[src/rtl/game_period_sequencer.sv]
// Match-phase controller for the scoreboard countdown timer: sequences
// preliminary, game periods, intermissions and final; owns timer load/run and the horn.
module game_period_sequencer #(
  parameter int unsigned PRELIM_SECS = 300,
  parameter int unsigned PERIOD_SECS = 1200,
  parameter int unsigned BREAK_SECS  = 600,
  parameter int unsigned NUM_PERIODS = 2,
  parameter int unsigned HORN_CYCLES = 50000000,
  parameter int unsigned TIME_W      = 12
) (
  input  logic              Clk100M,
  input  logic              Rst_n,
  input  logic              prelimSig,
  input  logic              pauseSig,
  input  logic              abortSig,
  input  logic              timerDone,
  output logic              timerLoad,
  output logic [TIME_W-1:0] timerValue,
  output logic              timerRun,
  output logic [2:0]        phase,
  output logic [2:0]        periodNum,
  output logic              gameSig,
  output logic              hornOut
);

  localparam int unsigned HORN_W = $clog2(HORN_CYCLES + 1);

  typedef enum logic [2:0] {
    PH_IDLE   = 3'd0,
    PH_PRELIM = 3'd1,
    PH_PERIOD = 3'd2,
    PH_BREAK  = 3'd3,
    PH_FINAL  = 3'd4
  } phase_t;

  if (64'(PRELIM_SECS) >= (64'd1 << TIME_W) || 64'(PERIOD_SECS) >= (64'd1 << TIME_W) ||
      64'(BREAK_SECS) >= (64'd1 << TIME_W)) begin : g_secs_check
    $error("phase durations do not fit in TIME_W bits");
  end
  if (NUM_PERIODS < 1 || NUM_PERIODS > 7) begin : g_periods_check
    $error("NUM_PERIODS must be in 1..7");
  end

  phase_t              state_q, state_d;
  logic [2:0]          period_q, period_d;
  logic                load_q, load_d;
  logic [TIME_W-1:0]   value_q, value_d;
  logic                paused_q, paused_d;
  logic                run_q, run_d;
  logic                game_q;
  logic                horn_q;
  logic [HORN_W-1:0]   horn_cnt_q, horn_cnt_d;
  logic                fire;

  function automatic logic is_timed(input phase_t s);
    return (s == PH_PRELIM) || (s == PH_PERIOD) || (s == PH_BREAK);
  endfunction

  always_ff @(posedge Clk100M or negedge Rst_n) begin
    if (!Rst_n) begin
      state_q    <= PH_IDLE;
      period_q   <= '0;
      load_q     <= 1'b0;
      value_q    <= '0;
      paused_q   <= 1'b0;
      run_q      <= 1'b0;
      game_q     <= 1'b0;
      horn_q     <= 1'b0;
      horn_cnt_q <= '0;
    end else begin
      state_q    <= state_d;
      period_q   <= period_d;
      load_q     <= load_d;
      value_q    <= value_d;
      paused_q   <= paused_d;
      run_q      <= run_d;
      game_q     <= (state_d == PH_PERIOD);
      horn_q     <= (horn_cnt_d != '0);
      horn_cnt_q <= horn_cnt_d;
    end
  end

  // Priority chain abort > done > pause > prelim; run enable is derived from the
  // next state so it is registered alongside phase and the load strobe.
  always_comb begin
    state_d  = state_q;
    period_d = period_q;
    load_d   = 1'b0;
    value_d  = value_q;
    paused_d = paused_q;
    fire     = 1'b0;
    if (abortSig) begin
      state_d  = PH_IDLE;
      period_d = '0;
      paused_d = 1'b0;
    end else if (timerDone && is_timed(state_q)) begin
      paused_d = 1'b0;
      case (state_q)
        PH_PRELIM: begin
          state_d  = PH_PERIOD;
          period_d = 3'd1;
          load_d   = 1'b1;
          value_d  = TIME_W'(PERIOD_SECS);
          fire     = 1'b1;
        end
        PH_PERIOD: begin
          fire = 1'b1;
          if (period_q < 3'(NUM_PERIODS)) begin
            state_d = PH_BREAK;
            load_d  = 1'b1;
            value_d = TIME_W'(BREAK_SECS);
          end else begin
            state_d = PH_FINAL;
          end
        end
        default: begin
          state_d  = PH_PERIOD;
          period_d = period_q + 3'd1;
          load_d   = 1'b1;
          value_d  = TIME_W'(PERIOD_SECS);
        end
      endcase
    end else if (pauseSig && is_timed(state_q) && !load_q) begin
      paused_d = ~paused_q;
    end else if (prelimSig && (state_q == PH_IDLE || state_q == PH_FINAL)) begin
      state_d  = PH_PRELIM;
      period_d = '0;
      load_d   = 1'b1;
      value_d  = TIME_W'(PRELIM_SECS);
      paused_d = 1'b0;
    end

    if (abortSig)                horn_cnt_d = '0;
    else if (fire)               horn_cnt_d = HORN_W'(HORN_CYCLES);
    else if (horn_cnt_q != '0)   horn_cnt_d = horn_cnt_q - 1'b1;
    else                         horn_cnt_d = horn_cnt_q;

    run_d = is_timed(state_d) && !paused_d && !load_d;
  end

  always_comb begin
    phase      = state_q;
    periodNum  = period_q;
    timerLoad  = load_q;
    timerValue = value_q;
    timerRun   = run_q;
    gameSig    = game_q;
    hornOut    = horn_q;
  end

endmodule

[config.mk]
export PLATFORM = asap7
export DESIGN_NAME = game_period_sequencer
export DESIGN_NICKNAME = d
export VERILOG_FILES = /design/src/rtl/game_period_sequencer.sv
export SDC_FILE = /design/constraint.sdc
export NUM_CORES = 1
export LEC_CHECK = 0
export BUFFER_PORTS_ARGS = -buffer_cell BUFx2_ASAP7_75t_R
export CORE_AREA = 1 1 10.3 10.5
export CORNER = BC
export DETAILED_ROUTE_END_ITERATION = 16
export DIE_AREA = 0 0 11.3 11.5
export GPL_ROUTABILITY_DRIVEN = 0
export PLACE_DENSITY = 0.76
export SYNTH_ARGS = -nofsm -noshare
export SYNTH_HDL_FRONTEND = slang
export SYNTH_SLANG_ARGS = --single-unit
[constraint.sdc]
# times in ps, capacitances in fF
create_clock -name Clk100M -period 392 [get_ports Clk100M]
set_clock_uncertainty 5 [all_clocks]
set_input_delay 19.6 -clock Clk100M [delete_from_list [all_inputs] [get_ports Clk100M]]
set_output_delay 19.6 -clock Clk100M [all_outputs]
set_load 2 [all_outputs]
[asap7_excerpts/config.mk]
# From asap7/config.mk (excerpt)
# A value set with ?= is a default, which the design's own settings replace.
export DONT_USE_CELLS          = *x1p*_ASAP7* *xp*_ASAP7*
export DONT_USE_CELLS          += SDF* ICG*
export IO_PLACER_H             ?= M4
export IO_PLACER_V             ?= M5
export PLACE_DENSITY ?= 0.60
export MIN_ROUTING_LAYER       ?= M2
export MIN_CLK_ROUTING_LAYER   ?= M4
export MAX_ROUTING_LAYER       ?= M7
[asap7_excerpts/tech.lef]
# From asap7/lef/asap7_tech_1x_201209.lef (excerpt)
LAYER M1
  TYPE ROUTING ;
  DIRECTION VERTICAL ;
  PITCH 0.036 ;
  WIDTH 0.018 ;
END M1
LAYER M2
  TYPE ROUTING ;
  DIRECTION HORIZONTAL ;
  WIDTH 0.018 ;
  PITCH 0.045 0.036 ;
END M2
LAYER M3
  TYPE ROUTING ;
  DIRECTION VERTICAL ;
  PITCH 0.036 ;
  WIDTH 0.018 ;
END M3
LAYER M4
  TYPE ROUTING ;
  DIRECTION HORIZONTAL ;
  PITCH 0.048 ;
  WIDTH 0.024 ;
END M4
LAYER M5
  TYPE ROUTING ;
  DIRECTION VERTICAL ;
  PITCH 0.048 ;
  WIDTH 0.024 ;
END M5
LAYER M6
  TYPE ROUTING ;
  DIRECTION HORIZONTAL ;
  PITCH 0.064 ;
  WIDTH 0.032 ;
END M6
LAYER M7
  TYPE ROUTING ;
  DIRECTION VERTICAL ;
  PITCH 0.064 ;
  WIDTH 0.032 ;
  TYPE ROUTING ;
  DIRECTION VERTICAL ;
END M7
# From asap7/lef/asap7sc7p5t_28_R_1x_220121a.lef (excerpt)
SITE asap7sc7p5t
  CLASS CORE ;
  SIZE 0.054 BY 0.270 ;
END asap7sc7p5t
[asap7_excerpts/setRC.tcl]
# From asap7/setRC.tcl (excerpt)
# kohm/um and fF/um, for estimates until the routed wires are extracted.
set_layer_rc -layer M2 -resistance 4.62311E-02 -capacitance 1.84542E-01
set_layer_rc -layer M3 -resistance 3.63251E-02 -capacitance 1.53955E-01
set_layer_rc -layer M4 -resistance 2.03083E-02 -capacitance 1.89434E-01
set_layer_rc -layer M5 -resistance 1.93005E-02 -capacitance 1.71593E-01
set_layer_rc -layer M6 -resistance 1.18619E-02 -capacitance 1.76146E-01
set_layer_rc -layer M7 -resistance 1.25311E-02 -capacitance 1.47030E-01
set_wire_rc -signal -resistance 3.23151E-02 -capacitance 1.73323E-01
set_wire_rc -clock -resistance 5.13971E-02 -capacitance 1.44549E-01
[asap7_excerpts/cells.lib]
/* Parts of the Liberty data used for synthesis and timing (excerpt, values as in the source).
   Cells: for some kinds of gate, the type with the most total area after synthesis (run 1). Some
   cells of the worst setup path after layout (run 1) are included. Some of that path's arcs have
   their delay table, with only the index points near the path's slews and loads. Further tables are
   examples, with their first few index points only. All files have the units and conditions of the
   first. Other cells, attributes and tables are omitted. */
/* asap7/lib/NLDM/asap7sc7p5t_OA_RVT_FF_nldm_211120.lib.gz */
library (asap7sc7p5t_OA_RVT_FF_nldm_211120) {
  delay_model : table_lookup;
  capacitive_load_unit (1,ff);
  leakage_power_unit : "1pW";
  time_unit : "1ps";
  voltage_unit : "1V";
  input_threshold_pct_fall : 50;
  input_threshold_pct_rise : 50;
  nom_temperature : 0;
  nom_voltage : 0.77;
  output_threshold_pct_fall : 50;
  output_threshold_pct_rise : 50;
  slew_lower_threshold_pct_fall : 10;
  slew_lower_threshold_pct_rise : 10;
  slew_upper_threshold_pct_fall : 90;
  slew_upper_threshold_pct_rise : 90;
  operating_conditions (PVT_0P77V_0C) {
    process : 1;
    temperature : 0;
    voltage : 0.77;
  }
  cell (OA21x2_ASAP7_75t_R) {
    area : 0.10206;
    leakage_power () {
      value : 118.393;
    }
    pin (Y) {
      direction : output;
      function : "(A1 * B) + (A2 * B)";
      max_capacitance : 92.16;
    }
    pin (A1) {
      direction : input;
      capacitance : 0.618357;
    }
    pin (A2) {
      direction : input;
      capacitance : 0.64849;
    }
    pin (B) {
      direction : input;
      capacitance : 0.636321;
    }
  }
}
/* asap7/lib/NLDM/asap7sc7p5t_SIMPLE_RVT_FF_nldm_211120.lib.gz */
library (asap7sc7p5t_SIMPLE_RVT_FF_nldm_250407) {
  lu_table_template (delay_template_7x7) {
    variable_1 : input_net_transition;
    variable_2 : total_output_net_capacitance;
  }
  cell (AND3x1_ASAP7_75t_R) {
    area : 0.08748;
    cell_leakage_power : 64.4823;
    leakage_power () {
      value : 64.4823;
    }
    pin (Y) {
      direction : output;
      function : "(A * B * C)";
      max_capacitance : 46.08;
    }
    pin (A) {
      direction : input;
      capacitance : 0.653322;
    }
    pin (B) {
      direction : input;
      capacitance : 0.612447;
    }
    pin (C) {
      direction : input;
      capacitance : 0.645417;
    }
  }
  cell (AND4x1_ASAP7_75t_R) {
    area : 0.10206;
    pin (Y) {
      direction : output;
      function : "(A * B * C * D)";
      max_capacitance : 46.08;
      timing () {
        related_pin : "C";
        timing_sense : positive_unate;
        timing_type : combinational;
        cell_rise (delay_template_7x7) {
          index_1 ("20, 40");
          index_2 ("2.88, 5.76, 11.52");
          values ( \
            "31.1271, 39.5331, 55.0666", \
            "33.5261, 42.048, 57.6613" \
          );
        }
      }
    }
    pin (A) {
      direction : input;
      capacitance : 0.65759;
    }
    pin (B) {
      direction : input;
      capacitance : 0.613859;
    }
    pin (C) {
      direction : input;
      capacitance : 0.612111;
    }
    pin (D) {
      direction : input;
      capacitance : 0.630056;
    }
  }
  cell (NAND3x1_ASAP7_75t_R) {
    area : 0.16038;
    pin (Y) {
      direction : output;
      function : "(!A) + (!B) + (!C)";
      max_capacitance : 46.08;
      timing () {
        related_pin : "A";
        timing_sense : negative_unate;
        timing_type : combinational;
        cell_fall (delay_template_7x7) {
          index_1 ("40, 80, 160");
          index_2 ("1.44, 2.88, 5.76");
          values ( \
            "12.2122, 17.1297, 24.8583", \
            "14.3088, 20.8648, 31.1551", \
            "15.7732, 24.3247, 38.0904" \
          );
        }
      }
    }
    pin (A) {
      direction : input;
      capacitance : 1.42068;
    }
    pin (B) {
      direction : input;
      capacitance : 1.38196;
    }
    pin (C) {
      direction : input;
      capacitance : 1.33341;
    }
  }
  cell (OR5x1_ASAP7_75t_R) {
    area : 0.11664;
    pin (Y) {
      direction : output;
      function : "(A) + (B) + (C) + (D) + (E)";
      max_capacitance : 46.08;
      timing () {
        related_pin : "D";
        timing_sense : positive_unate;
        timing_type : combinational;
        cell_fall (delay_template_7x7) {
          index_1 ("5, 10");
          index_2 ("0.72, 1.44");
          values ( \
            "31.0154, 34.1902", \
            "31.9488, 35.1254" \
          );
        }
      }
    }
    pin (A) {
      direction : input;
      capacitance : 0.56734;
    }
    pin (B) {
      direction : input;
      capacitance : 0.522478;
    }
    pin (C) {
      direction : input;
      capacitance : 0.520474;
    }
    pin (D) {
      direction : input;
      capacitance : 0.52088;
    }
    pin (E) {
      direction : input;
      capacitance : 0.561649;
    }
  }
  cell (XNOR2x2_ASAP7_75t_R) {
    area : 0.16038;
    cell_leakage_power : 154.365;
    leakage_power () {
      value : 154.365;
    }
    pin (Y) {
      direction : output;
      function : "(A * B) + (!A * !B)";
      max_capacitance : 92.16;
    }
    pin (A) {
      direction : input;
      capacitance : 1.08224;
    }
    pin (B) {
      direction : input;
      capacitance : 1.01434;
    }
  }
}
/* asap7/lib/NLDM/asap7sc7p5t_SEQ_RVT_FF_nldm_220123.lib */
library (asap7sc7p5t_SEQ_RVT_FF_nldm_220123) {
  lu_table_template (delay_template_7x7) {
    variable_1 : input_net_transition;
    variable_2 : total_output_net_capacitance;
  }
  power_lut_template (passive_power_template_7x1) {
    variable_1 : input_transition_time;
  }
  cell (DFFASRHQNx1_ASAP7_75t_R) {
    area : 0.37908;
    leakage_power () {
      value : 190.671;
    }
    pin (QN) {
      direction : output;
      function : "IQN";
      max_capacitance : 46.08;
      timing () {
        related_pin : "CLK";
        timing_sense : non_unate;
        timing_type : rising_edge;
        cell_rise (delay_template_7x7) {
          index_1 ("20, 40, 80");
          index_2 ("2.88, 5.76, 11.52");
          values ( \
            "50.5411, 60.2201, 76.7139", \
            "54.4694, 64.1477, 80.6348", \
            "59.6159, 69.2883, 85.7843" \
          );
        }
      }
    }
    pin (CLK) {
      direction : input;
      capacitance : 0.503152;
      internal_power () {
        when : "(!D * !RESETN * !SETN * !QN)";
        rise_power (passive_power_template_7x1) {
          index_1 ("5, 10, 20");
          values ( \
            "0.3345, 0.32966, 0.324972" \
          );
        }
      }
    }
    pin (D) {
      direction : input;
      capacitance : 0.623429;
    }
    pin (RESETN) {
      direction : input;
      capacitance : 0.802909;
    }
    pin (SETN) {
      direction : input;
      capacitance : 1.16446;
    }
    ff (IQN,IQNN) {
      clear : "!SETN";
      clocked_on : "CLK";
      next_state : "!D";
      preset : "!RESETN";
    }
  }
}
; ---- Cells and area after synthesis (run 1), for the excerpt's cell types
[synth_cells_by_type]
columns = cell, count, total_area_um2
row1 = DFFASRHQNx1, 43, 16.300
row2 = AND3x1, 22, 1.925
row3 = AND4x1, 16, 1.633
row4 = OA21x2, 15, 1.531
row5 = XNOR2x2, 8, 1.283
row6 = NAND3x1, 6, 0.962
row7 = OR5x1, 2, 0.233
row8 = other types (29), 145, 13.720
row9 = all cells, 257, 37.587

; ---- Worst setup path after layout (run 1), arc by arc
; Loads are pin plus wire capacitance. Wire resistance can move a delay away from a plain table lookup.
[layout_launch]
path_type = flip-flop to flip-flop
launch_clock_arrival_ps = 40.7
[layout_path_arcs]
columns = cell, pins, edge_in_out, input_wire_delay_ps, in_slew_ps, load_fF, cell_delay_ps, t_out_ps
row1 = DFFASRHQNx1, CLK->QN, rise->rise, 0.0, 30.5, 4.38, 57.4, 98.1
row2 = AND4x1, C->Y, rise->rise, 0.3, 37.4, 10.14, 52.9, 151.3
row3 = NAND3x1, A->Y, rise->fall, 1.0, 68.2, 2.44, 17.8, 170.1
row4 = OR4x1, D->Y, fall->fall, 0.3, 26.8, 11.26, 56.3, 226.7
row5 = AND2x2, B->Y, fall->fall, 2.5, 65.6, 3.71, 31.4, 260.7
row6 = AO221x1, A1->Y, fall->fall, 0.2, 14.8, 0.71, 22.1, 283.0
row7 = OR5x1, D->Y, fall->fall, 0.1, 8.7, 0.70, 31.6, 314.7
row8 = OR4x1, A->Y, fall->fall, 0.0, 11.0, 0.79, 23.3, 338.0
[layout_path_end]
t_arrival_ps = 338.1
t_required_ps = 427.5
slack_ps = 89.4

==> results of run 1 <==
routing by layer:
layer	vias to the layer above	track usage	wire length, um
M7	-	0	0
M6	0	0	0
M5	0	0.0241	27
M4	30	0.0136	75
M3	199	0.136	363
M2	1502	0.156	236
M1	980	-	-
flip-flops by register name (all words and copies together) (netlist names):
signal and cells:
timerValue 6, horn_cnt_q 26, gameSig 1, hornOut 1
timerRun 1, paused_q 1, phase 3, periodNum 3
timerLoad 1
kinds of logic (layout without fill, tap and decap cells):
| group | after synthesis | after routing | synth area share |
|---|---|---|---|
| AND/OR/NAND/NOR | 105 | 105 | 0.282 |
| AO/OA/AOI/OAI | 55 | 55 | 0.168 |
| flip-flops | 43 | 43 | 0.434 |
| buffers and inverters | 40 | 60 | 0.0625 |
| XOR/XNOR | 12 | 12 | 0.0512 |
| other | 2 | 46 | 0.00233 |
cell type report:
class	count	share of cell area
multi-input combinational	172	0.438
timing repair buffer	27	0.0458
inverter	25	0.0254
clock inverter	1	0.00203
clock buffer	7	0.0166
tap	68	0.0461
sequential	43	0.379
tie	46	0.0468
report_power, final:
group | switching (mW) | internal [mW]
sequential | 0.0684 | 0.210
clock | 0.0553 | 0.0420
combinational | 0.303 | 0.300
cells in the final DEF (no fill, tap or decap), types with 8 or more instances in the layout:
cell type and instances:
OA21x2 15, OAI21x1 10, XNOR2x2 8, AND2x2 13, DFFASRHQNx1 43, TIEHIx1 43
NAND2x1 10, BUFx2 32, AND3x1 22, INVx1 25, AO21x1 11, NOR2x1 10
AND4x1 16
worst register-to-register path, delay by kind of cell (launching register included):
family / cells / stage delay, ps
and+or+nand+nor: 6 / 218
DFF: 1 / 57
AOI/OAI and AO/OA: 1 / 22
worst paths after layout:
path	from	to	slack [ps]	cells past startpoint
setup / recovery	horn_cnt_q[17]	hornOut	89	7
hold / removal	prelimSig	paused_q	1	4
setup reg to reg	horn_cnt_q[17]	hornOut	89	7
hold reg to reg	timerValue[4]	timerValue[4]	34	1
max in group asynchronous	Rst_n	horn_cnt_q[9]	340	2
min in group asynchronous	Rst_n	timerValue[9]	5	2
==> flow_metrics.env, run 1 <==
export IMPL_fin_ws_ps=89.4
export IMPL_cts_buffers=5
export IMPL_wl_um=702
export IMPL_rsz0062_at_grt="no"
export IMPL_avgRoutedWirePerCell_um=1.80
export IMPL_yosysSeqAreaShare=0.434
export IMPL_core_area_um2=84.8
export IMPL_syn2layout_area_growth_pct=14.4
export IMPL_whs_ps=1.27
export IMPL_dp_cells=378
export IMPL_async_reset_ff_frac=1.00
export IMPL_drt_iter0_drc=51
export IMPL_yosysTopAreaCell="DFFASRHQNx1"
export IMPL_cp_max_fo=12
export IMPL_path_clk_slew_ps=31
export IMPL_h_tree_depth=2
export IMPL_cts_root_buf="BUFx2"
export IMPL_path_common_cell="OR4x1"
export IMPL_nets=326
export IMPL_min_path_type="primary input to flop"
export IMPL_portBuffers=24
export IMPL_status="completed"
export IMPL_postCtsHoldBufs=3
export IMPL_die_x_um=11.3
export IMPL_yosysUniqueCellTypes=36
export IMPL_path_cells="AND4x1, NAND3x1, OR4x1, AND2x2, AO221x1, OR5x1, OR4x1"
export IMPL_dp_slack_ps=95.8
export IMPL_place_area_um2=42.0
export IMPL_slew_headroom=0.542
export IMPL_ctsResizeCount=0
export IMPL_syn_area_um2=37.6
export IMPL_tightest_slew_ps=147
export IMPL_num_rows=34
export IMPL_io_pins=28
export IMPL_synth_area_top_cells="DFFASRHQNx1 (43%), AND3x1 (5.1%), AND4x1 (4.3%), OA21x2 (4.1%), XNOR2x2 (3.4%)"
export IMPL_crit_required_ps=427
export IMPL_overflow=0
export IMPL_syn_avg_cell_area_um2=0.146
export IMPL_cap_violations=0
export IMPL_setup_tns_ps=0
export IMPL_hold_violations=0
export IMPL_fp_dieH_um=11.5
export IMPL_setup_viol=0
export IMPL_synth_top_cells_by_count="DFFASRHQNx1 (43), INVx1 (25), AND3x1 (22), AND4x1 (16), OA21x2 (15)"
export IMPL_crit_path_start_kind="flop"
export IMPL_crit_path_end_kind="flop"
export IMPL_num_vias=2711
export IMPL_place_hpwl_um=532
export IMPL_dr_pass1_iters=4
export IMPL_viasPerCell=6.97
export IMPL_yosysMostFrequentCell="DFFASRHQNx1"
export IMPL_critPathTopFamily="simple AND/OR/NAND/NOR gates"
export IMPL_crit_arrival_ps=338
export IMPL_dieArea_um2=130
export IMPL_clkLatencyLatePin_ps=41
export IMPL_post_cts_setup_buffers=0
export IMPL_synth_top_area_frac=0.434
export IMPL_grt_max_degree=44
export IMPL_drive_gt1_frac=0.277
export IMPL_multi_input_area_um2=18.9
export IMPL_slowest_stage="DFFASRHQNx1"
export IMPL_ys_seq_elements=43
export IMPL_register_area_um2=16.3
export IMPL_stdcell_count=389
export IMPL_initial_utilization=0.443
export IMPL_critPathBufInv=0
export IMPL_fill_cells=466
export IMPL_cts_tree="built"
export IMPL_period_needed_ps=303
export IMPL_diodes=0
export IMPL_leakage_nw=21.1
export IMPL_fmax_ghz=3.30
export IMPL_grt_first_pass_wirelength_um=1130
export IMPL_clockBufferDepth=2
export IMPL_synthCells=257
export IMPL_fin_crit_sh=0.772
export IMPL_power_density_nw_per_um2=22800
export IMPL_critical_path_class="flop to flop"
export IMPL_slowest_delay_ps=57
export IMPL_total_power_mw=0.979
export IMPL_yosysWarnings=1
export IMPL_grt_pass1_vias=2447
export IMPL_cts_sinks=43
export IMPL_ys_flop_type="DFFASRHQNx1"
export IMPL_final_area_um2=43.0
export IMPL_antenna_left=0
export IMPL_grtUsageTotal=0.0675
export IMPL_drc=0
export IMPL_peakVddDrop_uv=4240
export IMPL_final_util=0.507
export IMPL_drv_slew=0
No activity file was read; power rests on OpenSTA's default activity.
==> run 2, diff against run 1 <==
clock period = 310 ps   (was 392 ps; I/O delays follow)
==> run 2 against run 1 <==
  * Fmax increased by 6.7%
  * Combinational power grew 29%
  * Via count down 2.6%
  * Core utilization up 0.57 points
  * Sequential share of layout area shrank 0.42 points
  * Worst setup slack lost 63 ps
  * Final cell count increased by 1.8%
  * Sequential power increased by 26%
  * Global-route usage is 0.076 points lower
  * Non-clock buffer count grew 7
  * Clock power up 15%
  * First-iteration DRC count increased by 7.8%
  * Largest cell class unchanged
  * Highest routed layer unchanged
==> flow_metrics.env, run 2 (synthesis gave the netlist of run 1 again) <==
export IMPL_status="completed"
export IMPL_leakage_nw=21.5
export IMPL_critical_path_class="flop to flop"
export IMPL_p_comb_frac=0.627
export IMPL_dieArea_um2=130
export IMPL_clkPwrFrac=0.091
export IMPL_peakVddDrop_uv=5480
export IMPL_period_needed_ps=284
export IMPL_slew_headroom=0.561
export IMPL_rsz0062_at_grt="no"
export IMPL_min_from="prelimSig"
export IMPL_fill_cells=422
export IMPL_ctsResizeCount=0
export IMPL_final_util=0.513
export IMPL_highest_layer="M5"
export IMPL_initial_utilization=0.443
export IMPL_viasPerCell=6.67
export IMPL_tightest_slew_ps=140
export IMPL_drv_slew=0
export IMPL_register_area_um2=16.3
export IMPL_seq_power_share=0.282
export IMPL_nets=333
export IMPL_power_density_nw_per_um2=28500
export IMPL_syn2layout_area_growth_pct=15.7
export IMPL_cp_max_fo=9
export IMPL_wl_um=682
export IMPL_total_power_mw=1.24
export IMPL_setup_tns_ps=0
export IMPL_p_sw_mw=0.541
export IMPL_fmax_ghz=3.52
export IMPL_rr_startpoint="horn_cnt_q[0]"
export IMPL_reg2reg_depth=8
export IMPL_hold_violations=0
export IMPL_grtUsageTotal=0.0667
export IMPL_clkLatencyLatePin_ps=41
export IMPL_place_area_um2=42.3
export IMPL_cts_buffers=5
export IMPL_holdPathStages=4
export IMPL_h_tree_depth=2
export IMPL_top_register="horn_cnt_q"
export IMPL_grt_pass1_vias=2434
export IMPL_route_m4_wl_um=65
export IMPL_largest_reg_flops=26
export IMPL_cap_violations=0
export IMPL_crit_path_end_kind="flop"
export IMPL_hold_end="timerValue[4]"
export IMPL_cts_tree="built"
export IMPL_grt_first_pass_wirelength_um=1130
export IMPL_io_pins=28
export IMPL_overflow=0
export IMPL_cts_root_buf="BUFx2"
export IMPL_wl_m3_um=348
export IMPL_num_rows=34
export IMPL_dr_pass1_iters=3
export IMPL_drc=0
export IMPL_portBuffers=24
export IMPL_drive_gt1_frac=0.293
export IMPL_path_clk_slew_ps=29
export IMPL_min_path_type="primary input to flop"
export IMPL_clockBufferDepth=2
export IMPL_fp_dieH_um=11.5
export IMPL_core_area_um2=84.8
export IMPL_die_x_um=11.3
export IMPL_fin_crit_sh=0.915
export IMPL_setup_viol=0
export IMPL_crit_path_start_kind="flop"
export IMPL_final_cell_mix="DFFASRHQNx1 (43), TIEHIx1 (43), BUFx2 (36)"
export IMPL_place_hpwl_um=531
export IMPL_multi_input_area_um2=18.9
export IMPL_diodes=0
export IMPL_grt_max_degree=44
export IMPL_final_area_um2=43.5
export IMPL_ff2ff_setup_slack_ps=26
export IMPL_avgRoutedWirePerCell_um=1.72
export IMPL_crit_required_ps=343
export IMPL_p_sw_frac=0.437
export IMPL_drt_iter0_drc=55
export IMPL_p_int_mw=0.697
export IMPL_cts_sinks=43
export IMPL_reg2reg_to="hornOut"
export IMPL_m2Wirelength_um=242
export IMPL_antenna_left=0
export IMPL_crit_arrival_ps=317
export IMPL_num_vias=2641
-- run 2: cell types whose count changed in the layout (fill, tap and decap cells not counted) --
cell | before | now
BUFx3 | 0 | 3
BUFx2 | 32 | 36
BUFx8 | 2 | 1
INVx5 | 0 | 1
-- run 2: area by class of cell --
type	instances	share of cell area
multi-input combinational	172	0.433
sequential	43	0.375
timing repair buffer	34	0.0580
tie	46	0.0463
tap	68	0.0456
inverter	25	0.0251
clock buffer	6	0.0124
clock inverter	2	0.00436
-- run 2: power groups by stage --
| stage | Clock (mW) | Combinational (mW) | Sequential [mW] |
|---|---|---|---|
| 6_report | 0.112 | 0.777 | 0.350 |
| 3_3_place_gp | 0 | 0.766 | 0.353 |
| 3_5_place_dp | 0 | 0.767 | 0.355 |
| 4_1_cts | 0.115 | 0.772 | 0.349 |
| 2_1_floorplan | 0 | 0.706 | 0.339 |
| 5_1_grt | 0.120 | 0.807 | 0.355 |
-- run 2: layer usage --
layer  track usage  vias to the layer above
M4          0.0129                       27
M2           0.152                     1443
M5          0.0256                        0
M6               0                        0
M1               -                      994
M3           0.136                      177
M7               0                        -
-- run 2: worst max-delay path: stages, from the launching register on --
cell	delay [ps]
DFFASRHQNx1	66
AND5x2	39
NAND3x2	17
OR4x1	43
BUFx3	25
AND3x1	14
OA21x2	18
OR4x1	26
OR4x1	25
-- run 2: through the flow --
step / hold slack (ps) / worst slack [ps] / instances
2_1_floorplan: -6.40 / 52.7 / 301
3_3_place_gp: 32.6 / 35.1 / 381
3_5_place_dp: 33.7 / 29.9 / 381
4_1_cts: 2.87 / 28.0 / 395
5_1_grt: 4.77 / 17.5 / 396
6_report: 7.02 / 26.3 / 396
-- run 2: repair_timing --
action | CTS | global route
hold buffers | 6 | 1
hold endpoints to repair | 50 | 1
setup buffers | 0 | 0
-- run 2: worst max path at each step --
| stage | from | to | slack, ps |
|---|---|---|---|
| final | horn_cnt_q[0] | hornOut | 26 |
| after global routing | horn_cnt_q[0] | hornOut | 17 |
| after CTS | horn_cnt_q[0] | hornOut | 28 |
| after detailed placement | horn_cnt_q[0] | hornOut | 30 |
| after global placement | horn_cnt_q[0] | hornOut | 35 |
| after floorplan | horn_cnt_q[1] | hornOut | 53 |
==> run 3, diff against run 2 <==
clock period = 300 ps   (was 310 ps; I/O delays follow)
==> run 3 against run 2 <==
  * Register-to-register slack worse by 7 ps
  * Power up 4.7%
  * Sequential power up 3%
  * Highest routed layer unchanged
==> flow_metrics.env, run 3 (synthesis gave the netlist of run 1 again) <==
export IMPL_status="completed"
export IMPL_multi_input_area_um2=18.9
export IMPL_grt_first_pass_wirelength_um=1110
export IMPL_period_needed_ps=280
export IMPL_overflow=0
export IMPL_cts_tree="built"
export IMPL_fp_dieH_um=11.5
export IMPL_use_m2=0.157
export IMPL_syn2layout_area_growth_pct=15.9
export IMPL_crit_start="horn_cnt_q[1]"
export IMPL_die_x_um=11.3
export IMPL_reg2reg_to="hornOut"
export IMPL_path_common_cell="OR4x1"
export IMPL_top_register="horn_cnt_q"
export IMPL_ff2ff_setup_slack_ps=20
export IMPL_dr_pass1_iters=4
export IMPL_cts_buffers=5
export IMPL_reg2reg_depth=8
export IMPL_crit_path_end_kind="flop"
export IMPL_critPathTopFamily="simple AND/OR/NAND/NOR gates"
export IMPL_path_clk_slew_ps=29
export IMPL_crit_path_start_kind="flop"
export IMPL_slowest_delay_ps=63
export IMPL_largest_reg_flops=26
export IMPL_crit_required_ps=334
export IMPL_fin_ws_ps=19.5
export IMPL_initial_utilization=0.443
export IMPL_power_density_nw_per_um2=29800
export IMPL_drive_gt1_frac=0.291
export IMPL_grtUsageTotal=0.0652
export IMPL_critical_path_class="flop to flop"
export IMPL_antenna_left=0
export IMPL_cp_depth=8
export IMPL_cts_root_buf="BUFx2"
export IMPL_critPathBufInv=1
export IMPL_avgRoutedWirePerCell_um=1.71
export IMPL_final_cell_mix="DFFASRHQNx1 (43), TIEHIx1 (43), BUFx2 (34)"
export IMPL_h_tree_depth=2
export IMPL_path_cells="AND5x2, NAND3x2, OR4x1, BUFx3, AND3x1, OA21x2, OR4x1, OR4x1"
export IMPL_viasPerCell=6.72
export IMPL_dp_slack_ps=24.5
export IMPL_post_cts_setup_buffers=0
export IMPL_tightest_slew_ps=142
export IMPL_slowest_stage="DFFASRHQNx1"
export IMPL_busiest_layer="M2"
export IMPL_ctsResizeCount=0
export IMPL_wl_um=675
export IMPL_diodes=0
export IMPL_drt_iter0_drc=66
export IMPL_slew_headroom=0.555
export IMPL_drv_slew=0
export IMPL_rr_startpoint="horn_cnt_q[1]"
export IMPL_m3_usage=0.121
export IMPL_drc=0
export IMPL_grt_max_degree=44
export IMPL_hold_violations=0
export IMPL_min_from="timerDone"
export IMPL_grt_pass1_vias=2388
export IMPL_crit_arrival_ps=315
export IMPL_min_path_type="primary input to flop"
export IMPL_io_pins=28
export IMPL_cp_max_fo=9
export IMPL_fill_cells=428
export IMPL_postCtsHoldBufs=5
export IMPL_core_area_um2=84.8
export IMPL_clockBufferDepth=2
export IMPL_fmax_ghz=3.57
export IMPL_nets=333
export IMPL_cap_violations=0
export IMPL_dieArea_um2=130
export IMPL_num_rows=34
export IMPL_num_vias=2654
export IMPL_peakVddDrop_uv=5620
export IMPL_fin_crit_sh=0.935
export IMPL_cts_sinks=43
export IMPL_grt_use_m4=0.0161
export IMPL_setup_viol=0
export IMPL_setup_tns_ps=0
export IMPL_leakage_nw=21.6
export IMPL_place_hpwl_um=521
export IMPL_rsz0062_at_grt="no"
export IMPL_clkLatencyLatePin_ps=41
export IMPL_portBuffers=24
export IMPL_register_area_um2=16.3
export IMPL_endpoint="hornOut"
-- run 3: changes by cell type in the layout (fill, tap and decap cells not counted) --
cell / previous run / this run
INVx4: 1 / 0
INVx5: 1 / 0
BUFx12: 0 / 1
BUFx2: 36 / 34
BUFx3: 3 / 5
-- run 3: per-stage QoR --
step           utilization  cell area (um^2)  instances  power, mW  hold WS, ps
2_1_floorplan            -              39.5        301       1.08        -6.90
3_3_place_gp         0.501              42.4        383       1.16         32.2
3_5_place_dp         0.501              42.4        383       1.17         32.2
4_1_cts              0.514              43.6        395       1.30        0.294
5_1_grt              0.514              43.6        395       1.34        0.497
6_report             0.514              43.6        395       1.30        0.805
-- run 3: power breakdown --
part | switching, mW | internal, mW | total [mW]
logic | 0.404 | 0.409 | 0.812
registers | 0.0862 | 0.274 | 0.361
clock network | 0.0646 | 0.0601 | 0.125
total | 0.555 | 0.743 | 1.30
-- run 3: how the worst min path moves through the flow --
stage	cells after the start	end
finish	4	phase[2]
global route	4	phase[2]
floorplan	0	gameSig
CTS	4	phase[2]
global placement	2	horn_cnt_q[15]
detailed placement	2	horn_cnt_q[15]
-- run 3: final cells by class --
| cell class | instances | area share |
|---|---|---|
| Sequential cell | 43 | 0.374 |
| Timing Repair Buffer | 34 | 0.0586 |
| Tap cell | 68 | 0.0455 |
| Tie cell | 46 | 0.0462 |
| Multi-Input combinational cell | 172 | 0.433 |
| Clock buffer | 7 | 0.0177 |
| Inverter | 25 | 0.0251 |
-- run 3: worst min-delay path, cell delays in order --
cell and delay [ps]:
BUFx2 12, AO32x1 17, NAND2x1 8, INVx1 7
-- run 3: layer usage --
layer	vias to the layer above	part of all wire	wire, um
M1	993	-	-
M2	1437	0.36	241
M3	186	0.49	331
M4	38	0.10	68
M5	0	0.050	34
M6	0	0	0
M7	-	0	0
